File: src/rtl/ecc_encryption_pkg.sv
// Shared constants, FSM state encoding and a modular helper for the ECC
// encryption block. The decryption stage uses the same modulus.
package ecc_encryption_pkg;

  localparam int WIDTH = 256;
  localparam int MSG_W = 128;
  localparam int CNT_W = $clog2(WIDTH);

  // secp256k1 field prime
  localparam logic [WIDTH-1:0] P_MOD =
    256'hFFFFFFFF_FFFFFFFF_FFFFFFFF_FFFFFFFF_FFFFFFFF_FFFFFFFF_FFFFFFFE_FFFFFC2F;

  typedef enum logic [1:0] {
    ST_IDLE = 2'd0,
    ST_MUL1 = 2'd1,
    ST_MUL2 = 2'd2,
    ST_FIN  = 2'd3
  } state_t;

  // Bring a value below 2P into [0, P) with at most one subtraction.
  function automatic logic [WIDTH-1:0] reduce_once(input logic [WIDTH:0] x);
    logic [WIDTH:0] diff;
    diff = x - {1'b0, P_MOD};
    return (x >= {1'b0, P_MOD}) ? diff[WIDTH-1:0] : x[WIDTH-1:0];
  endfunction

endpackage

File: src/rtl/ecc_encryption_if.sv
// Request/response bundle for the ECC encryption block: the producer drives
// start and the operands, the block returns the ciphertext and status.
interface ecc_encryption_if;
  import ecc_encryption_pkg::*;

  logic             start;
  logic [MSG_W-1:0] M;
  logic [WIDTH-1:0] k;
  logic [WIDTH-1:0] G;
  logic [WIDTH-1:0] Q;
  logic [WIDTH-1:0] C1;
  logic [WIDTH-1:0] C2;
  logic             busy;
  logic             done;

  modport master (
    output start, M, k, G, Q,
    input  C1, C2, busy, done
  );

  modport slave (
    input  start, M, k, G, Q,
    output C1, C2, busy, done
  );

endinterface

File: src/rtl/ecc_encryption_mult.sv
// Sequential modular multiplier: right-to-left double-and-add, one scalar
// bit per cycle. result = a*b mod P_MOD, valid while done is high.
module mod_mult_seq
  import ecc_encryption_pkg::*;
(
  input  logic             clk,
  input  logic             rst,
  input  logic             start,
  input  logic [WIDTH-1:0] a,
  input  logic [WIDTH-1:0] b,
  output logic             busy,
  output logic             done,
  output logic [WIDTH-1:0] result
);

  logic [WIDTH-1:0] a_q;
  logic [WIDTH-1:0] b_q;
  logic [WIDTH-1:0] c_q;
  logic [CNT_W-1:0] cnt_q;
  logic             busy_q;
  logic             done_q;
  logic             load;

  // Sums carry one extra bit so c+b and 2b never overflow before reduction.
  logic [WIDTH:0] acc_sum;
  logic [WIDTH:0] dbl;

  assign load    = start && !busy_q;
  assign acc_sum = {1'b0, c_q} + {1'b0, b_q};
  assign dbl     = {b_q, 1'b0};

  // Control: busy across WIDTH iteration edges, then a one-cycle done pulse.
  always_ff @(posedge clk) begin
    // NOTE: sequential state uses non-blocking assignments so every register
    // samples the pre-edge values, independent of statement order.
    if (rst) begin
      busy_q <= 1'b0;
      done_q <= 1'b0;
      cnt_q  <= '0;
    end else begin
      done_q <= 1'b0;
      if (load) begin
        busy_q <= 1'b1;
        cnt_q  <= '0;
      end else if (busy_q) begin
        if (cnt_q == CNT_W'(WIDTH - 1)) begin
          busy_q <= 1'b0;
          done_q <= 1'b1;
        end else begin
          cnt_q <= cnt_q + 1'b1;
        end
      end
    end
  end

  // Datapath: load operands, then one double-and-add step per busy cycle.
  always_ff @(posedge clk) begin
    // NOTE: datapath registers are not reset; they are always loaded before
    // use and are only observed qualified by done.
    if (load) begin
      a_q <= a;
      b_q <= reduce_once({1'b0, b});
      c_q <= '0;
    end else if (busy_q) begin
      if (a_q[0]) c_q <= reduce_once(acc_sum);
      b_q <= reduce_once(dbl);
      a_q <= a_q >> 1;
    end
  end

  assign busy   = busy_q;
  assign done   = done_q;
  assign result = c_q;

endmodule

File: src/rtl/ecc_encryption.sv
// ECC encryption: C1 = k*G mod P, S = k*Q mod P, C2 = {0, M ^ S[MSG_W-1:0]}.
// One shared multiplier runs twice back to back under a four-state FSM.
module ecc_encryption
  import ecc_encryption_pkg::*;
(
  input  logic             clk,
  input  logic             rst,
  ecc_encryption_if.slave  bus
);

  state_t           state_q, state_d;
  logic             accept;
  logic             mult_start;
  logic [WIDTH-1:0] mult_b;
  logic             mult_busy;
  logic             mult_done;
  logic [WIDTH-1:0] mult_result;

  logic [MSG_W-1:0] m_q;
  logic [WIDTH-1:0] k_q;
  logic [WIDTH-1:0] g_q;
  logic [WIDTH-1:0] q_q;
  logic [WIDTH-1:0] c1_hold;
  logic [WIDTH-1:0] c1_q;
  logic [WIDTH-1:0] c2_q;

  mod_mult_seq u_mult (
    .clk    (clk),
    .rst    (rst),
    .start  (mult_start),
    .a      (k_q),
    .b      (mult_b),
    .busy   (mult_busy),
    .done   (mult_done),
    .result (mult_result)
  );

  // FSM state register.
  always_ff @(posedge clk) begin
    if (rst) state_q <= ST_IDLE;
    else     state_q <= state_d;
  end

  // Next state, accept and multiplier launch; the multiplier is started on
  // the first cycle of each MUL state, when it is neither busy nor done.
  always_comb begin
    // NOTE: every combinational output gets a default first so no path
    // through the case leaves it unassigned, which would infer a latch.
    state_d    = state_q;
    accept     = 1'b0;
    mult_start = 1'b0;
    mult_b     = g_q;
    unique case (state_q)
      ST_IDLE: begin
        if (bus.start) begin
          accept  = 1'b1;
          state_d = ST_MUL1;
        end
      end
      ST_MUL1: begin
        mult_b     = g_q;
        mult_start = !mult_busy && !mult_done;
        if (mult_done) state_d = ST_MUL2;
      end
      ST_MUL2: begin
        mult_b     = q_q;
        mult_start = !mult_busy && !mult_done;
        if (mult_done) state_d = ST_FIN;
      end
      ST_FIN: begin
        // busy is already low here, so a new request is taken directly.
        if (bus.start) begin
          accept  = 1'b1;
          state_d = ST_MUL1;
        end else begin
          state_d = ST_IDLE;
        end
      end
      default: state_d = ST_IDLE;
    endcase
  end

  // Operand latches; inputs are free to change after the accept edge.
  always_ff @(posedge clk) begin
    if (accept) begin
      m_q <= bus.M;
      k_q <= bus.k;
      g_q <= bus.G;
      q_q <= bus.Q;
    end
  end

  // Results: C1 is parked internally, and both outputs update together on
  // the edge into FIN so the old ciphertext stays visible while busy.
  always_ff @(posedge clk) begin
    if (rst) begin
      c1_q <= '0;
      c2_q <= '0;
    end else if (mult_done) begin
      if (state_q == ST_MUL1) begin
        c1_hold <= mult_result;
      end else if (state_q == ST_MUL2) begin
        c1_q <= c1_hold;
        c2_q <= {{(WIDTH - MSG_W){1'b0}}, m_q ^ mult_result[MSG_W-1:0]};
      end
    end
  end

  assign bus.C1   = c1_q;
  assign bus.C2   = c2_q;
  assign bus.busy = (state_q == ST_MUL1) || (state_q == ST_MUL2);
  assign bus.done = (state_q == ST_FIN);

endmodule

File: src/flat_wrapper.sv
// flat-port wrapper written by rule: the top's interface ports become plain ports
module ecc_encryption_flat import ecc_encryption_pkg::*;
  (clk, rst, bus_start, bus_M, bus_k, bus_G, bus_Q, bus_C1, bus_C2, bus_busy, bus_done);
  ecc_encryption_if bus_i ();
  input  logic clk;
  input  logic rst;
  input wire logic [$bits(bus_i.start)-1:0] bus_start;
  input wire logic [$bits(bus_i.M)-1:0] bus_M;
  input wire logic [$bits(bus_i.k)-1:0] bus_k;
  input wire logic [$bits(bus_i.G)-1:0] bus_G;
  input wire logic [$bits(bus_i.Q)-1:0] bus_Q;
  output wire logic [$bits(bus_i.C1)-1:0] bus_C1;
  output wire logic [$bits(bus_i.C2)-1:0] bus_C2;
  output wire logic [$bits(bus_i.busy)-1:0] bus_busy;
  output wire logic [$bits(bus_i.done)-1:0] bus_done;
  assign bus_i.start = bus_start;
  assign bus_i.M = bus_M;
  assign bus_i.k = bus_k;
  assign bus_i.G = bus_G;
  assign bus_i.Q = bus_Q;
  assign bus_C1 = bus_i.C1;
  assign bus_C2 = bus_i.C2;
  assign bus_busy = bus_i.busy;
  assign bus_done = bus_i.done;
  ecc_encryption u_core (.clk(clk), .rst(rst), .bus(bus_i));
endmodule
File: config.mk
export PLATFORM = asap7
export DESIGN_NAME = ecc_encryption_flat
export DESIGN_NICKNAME = d
export VERILOG_FILES = /design/src/rtl/ecc_encryption_pkg.sv /design/src/rtl/ecc_encryption_if.sv /design/src/rtl/ecc_encryption_mult.sv /design/src/rtl/ecc_encryption.sv /design/src/flat_wrapper.sv
export SDC_FILE = /design/constraint.sdc
export NUM_CORES = 2
export LEC_CHECK = 0
export BUFFER_PORTS_ARGS = -buffer_cell BUFx2_ASAP7_75t_R
export CAP_MARGIN = 20
export CORE_MARGIN = 1
export CORE_UTILIZATION = 40
export CORNER = BC
export CTS_CLUSTER_DIAMETER = 10
export CTS_CLUSTER_SIZE = 8
export DETAILED_ROUTE_END_ITERATION = 16
export PLACE_DENSITY = 0.71
export SETUP_SLACK_MARGIN = 10.0
export SKIP_LAST_GASP = 1
export SLEW_MARGIN = 20
export SYNTH_ARGS = -nofsm -noshare
export SYNTH_HDL_FRONTEND = slang
export SYNTH_HIERARCHICAL = 1
export SYNTH_MINIMUM_KEEP_SIZE = 0
export SYNTH_SLANG_ARGS = --single-unit
File: constraint.sdc
# times in ps, capacitances in fF
create_clock -name clk -period 580 [get_ports clk]
set_clock_uncertainty 20 [all_clocks]
set_input_delay 87 -clock clk [delete_from_list [all_inputs] [get_ports clk]]
set_output_delay 87 -clock clk [all_outputs]
set_load 1 [all_outputs]
==> summary.md <==
• **result of the run** finished with violations
• **violations in the final reports** setup timing
• **clock sink count** 2,316
• **share of synthesized area occupied by flip-flops and latches** 31.9%
• **cell family with most CP delay** compound AO/OA/AOI/OAI gates
• **synthesized instance count** 16,883
• **highest cell delay on the worst timing path** 42 ps
• **total wirelength of the detailed-routed design** 101,000 um
• **Pwr Total** 47.6 mW
• **Hold Vio Cnt, Final** 0
• **fraction of layout instances using a drive strength above 1** 53.5%
• **Period Utilization, post-route** 111%
• **number of register bits inferred by synthesis** 2,316
• **final worst setup slack** -64.4 ps
• **worst slew margin relative to its limit** 18.2%
• **fraction of M3 tracks used by global routing** 35.9%
• **sw frac** 37.3%
• **root cell of the clock tree** BUFx16f
• **pin count of the biggest net entering global routing** 155
• **sum of negative setup slack** -13,366 ps
• **number of placement rows** 269
• **time the worst path needs with I/O delays and setup** 644 ps
• **share of Yosys cell area claimed by the top area cell type** 31.9%
• **M2 Usage GRT** 39.5%
• **Main synth FF type** DFFHQNx1
• **Worst setup startpoint** u_core/u_mult/result[0]
• **Synth async-reset ratio** 0%
• **clock latency on the worst-skew pair** 122 ps
• **Iteration-0 DRC Markers** 6,992
• **# diodes** 0
• **clock transition at the registers of the reported paths** 9 ps
• **Crit path required time** 658 ps
• **total clock buffers created by CTS** 340
• **count of endpoints failing setup in the final report** 324
• **RSZ-0062 raised after global routing** yes
• **Detail Route Antenna Nets** 0
• **Arrival @ worst endpoint** 723 ps
• **top area cells in the synthesized netlist** DFFHQNx1, AO21x1, NOR2x1, NAND2x1, XOR2x2
• **detailed-route via count** 224,885
• **routability congestion estimate** 0.787
• **type of the most critical hold path** reg2reg
• **power dissipated by switching net loads** 17.8 mW
• **actual transition at the worst max-transition pin** 262 ps
• **share of total power in combinational logic** 56.4%
• **drt drc** 0
• **area growth from synthesis to layout** 38.5%
• **biggest fanout along the worst timing path** 8
• **count of distinct cell types in the synthesized netlist** 54
• **# port buffers** 1,284
• **number of warnings printed during yosys synthesis** 34
• **net count reported at finish** 25,884
• **maximum achievable frequency** 1550 MHz
• **post-synth top area cell** DFFHQNx1
• **final max-slew violation count** 0
• **startpoint type of the worst setup path** flip-flop
• **overall track demand over capacity in global routing** 19.7%
• **worst hold path startpoint** u_core/u_mult/a_q[128]
• **detailed placer's ending HPWL** 67,200 um
• **cell-by-cell trace of the critical path** OR2x2 > FAx1 > INVx1 > AO221x2 > AO21x1 > AO211x2 > BUFx6f > AOI21x1 > OR3x1 > OA21x2 > OA21x2 > AOI211x1 > OA21x2 > XNOR2x2 > AND5x1 > AND5x1 > AO31x2 > BUFx6f > BUFx12f > AND4x1 > AND2x2 > XNOR2x2 > AO22x1
• **synthesized area** 0.00212 sq mm
• **Max clock buf depth** 4
• **worst reg2reg path startpoint** u_core/u_mult/result[0]
• **internal power component** 29.9 mW
• **most common cell after layout, fill and taps aside** BUFx2
• **number of maximum-capacitance constraint violations** 0
• **Clk network pwr share** 23.9%
• **commonest cells after routing, fill and taps aside** BUFx2, BUFx3, DFFHQNx1, AO21x1, NOR2x1
• **highest-delay cell along the critical path** DFFHQNx2
• **mean area per synthesized cell** 0.125 sq um
• **width of the chip** 74.8 um
• **vias per inst** 8.70
• **number of H-tree levels** 5
• **first-pass GRT wire length** 130,000 um
• **power share of the sequential group** 19.7%
• **GRT overflow** 0
• **DIE HEIGHT** 74.8 um
• **Worst Path Class, Setup** reg2reg
• **peak-usage layer in the global routing report** M2
• **I/O pin count** 1,413
• **CP Capture Type** flip-flop
• **routed length per placed instance** 3.90 um
• **fraction of M4 tracks used by global routing** 13.8%
• **initial core utilization** 40.1%
• **WP buf/inv** 4
• **worst vdd ir** 6.76 mV
• **number of global-route vias before repair** 188,230
• **CTS tree** done
• **Die ar.** 0.00559 sq mm
• **leakage power summed over all cells** 2060 nW
• **count of TritonRoute iterations in the first routing pass** 6
• **pwr/cell area** 16,200 mW/mm^2
• **total core area** 0.00528 sq mm
• **cell repeated most along the worst path** OA21x2
## sequential cells by signal (all words and copies together) (netlist names), 256 cells and up
register	flops
u_core/g_q	256
u_core/k_q	256
u_core/c1_hold	256
u_core/q_q	256
u_core/u_mult/result	256
u_core/bus.C1	256
u_core/u_mult/a_q	256
u_core/u_mult/b_q	256
## final timing paths
path                              endpoint  slack (ps)  cells after the start
setup / recovery  u_core/u_mult/result[59]         -64                     23
hold / removal      u_core/u_mult/a_q[127]           5                      1
setup reg to reg  u_core/u_mult/result[59]         -64                     23
hold reg to reg     u_core/u_mult/a_q[127]           5                      1
## cells in the mapped netlist (all sizes together), types with 289 or more instances
| cell | n |
|---|---|
| XNOR2 | 537 |
| NOR2 | 1349 |
| OAI21 | 289 |
| AO21 | 1809 |
| DFFHQN | 2316 |
| OA211 | 783 |
| NAND2 | 1238 |
| OA21 | 487 |
| OR4 | 319 |
| AOI21 | 769 |
| AND3 | 713 |
| XOR2 | 585 |
| AND2 | 839 |
| BUF | 1237 |
| AND4 | 555 |
| INV | 1202 |
| OR2 | 371 |
## per-layer routing
metal / wire length, um / part of all wire, %
M2: 27900 / 28
M3: 42700 / 42
M4: 21400 / 21
M5: 8080 / 8.0
M6: 625 / 0.62
M7: 140 / 0.14
## worst register-to-register path, delay by kind of cell, from the launching register on
family,cells,stage delay (ps)
AO/OA/AOI/OAI,10,247
AND/OR/NAND/NOR,6,165
buffers and inverters,4,94
XOR/XNOR,2,47
flip-flops,1,42
adder cells (fa/ha/maj),1,17
## per-stage QoR
step / hold WS [ps] / worst slack (ps) / instance area [sq um] / instances / utilization (%)
after floorplan: 13.7 / -25.9 / 2130 / 17010 / -
after global placement: 14.2 / -49.0 / 2420 / 20821 / 45.8
after detailed placement: 14.4 / -55.2 / 2420 / 20821 / 45.8
after CTS: -27.3 / -49.5 / 2900 / 25505 / 54.9
after global routing: -1.85 / -61.8 / 2930 / 25860 / 55.5
final: 5.34 / -64.4 / 2930 / 25860 / 55.5
## what timing repair did
| item | CTS | global route |
|---|---|---|
| cloned | 1 | 2 |
| setup buffers | 21 | 28 |
| hold buffers | 4253 | 321 |
| pin swaps | 67 | 112 |
| resized for setup | 61 | 89 |
| setup endpoints to repair | 322 | 341 |
| endpoints found under the hold margin | 908 | 320 |
## layout make-up
type	count	area, sq um
Timing Repair Buffer	8869	710
Sequential cell	2316	676
Clock inverter	33	12.8
Clock buffer	376	153
Multi-Input combinational cell	12127	1300
Tie cell	128	5.60
Tap cell	809	23.6
Fill cell	21626	2350
Inverter	1202	52.7
## kinds of logic (layout without fill, tap and decap cells)
logic type / Yosys count / count (layout) / synth area share, %
adders and majority gates: 154 / 154 / 0.958
other: 1 / 128 / 0.00207
AOI/OAI and AO/OA: 4942 / 4942 / 25.9
buffers and inverters: 2439 / 10480 / 7.12
xor gates and xnor gates: 1122 / 1122 / 8.51
DFF: 2316 / 2316 / 31.9
and+or+nand+nor: 5909 / 5909 / 25.6
## power groups by stage
| stage | logic (mW) | clock network [mW] | registers (mW) |
|---|---|---|---|
| after floorplan | 16.2 | 0 | 8.95 |
| after global placement | 24.6 | 0 | 9.33 |
| after detailed placement | 24.7 | 0 | 9.33 |
| after CTS | 25.7 | 11.2 | 9.20 |
| after global routing | 27.1 | 11.6 | 9.37 |
| final | 26.9 | 11.4 | 9.38 |
No activity file was read; power rests on OpenSTA's default activity.
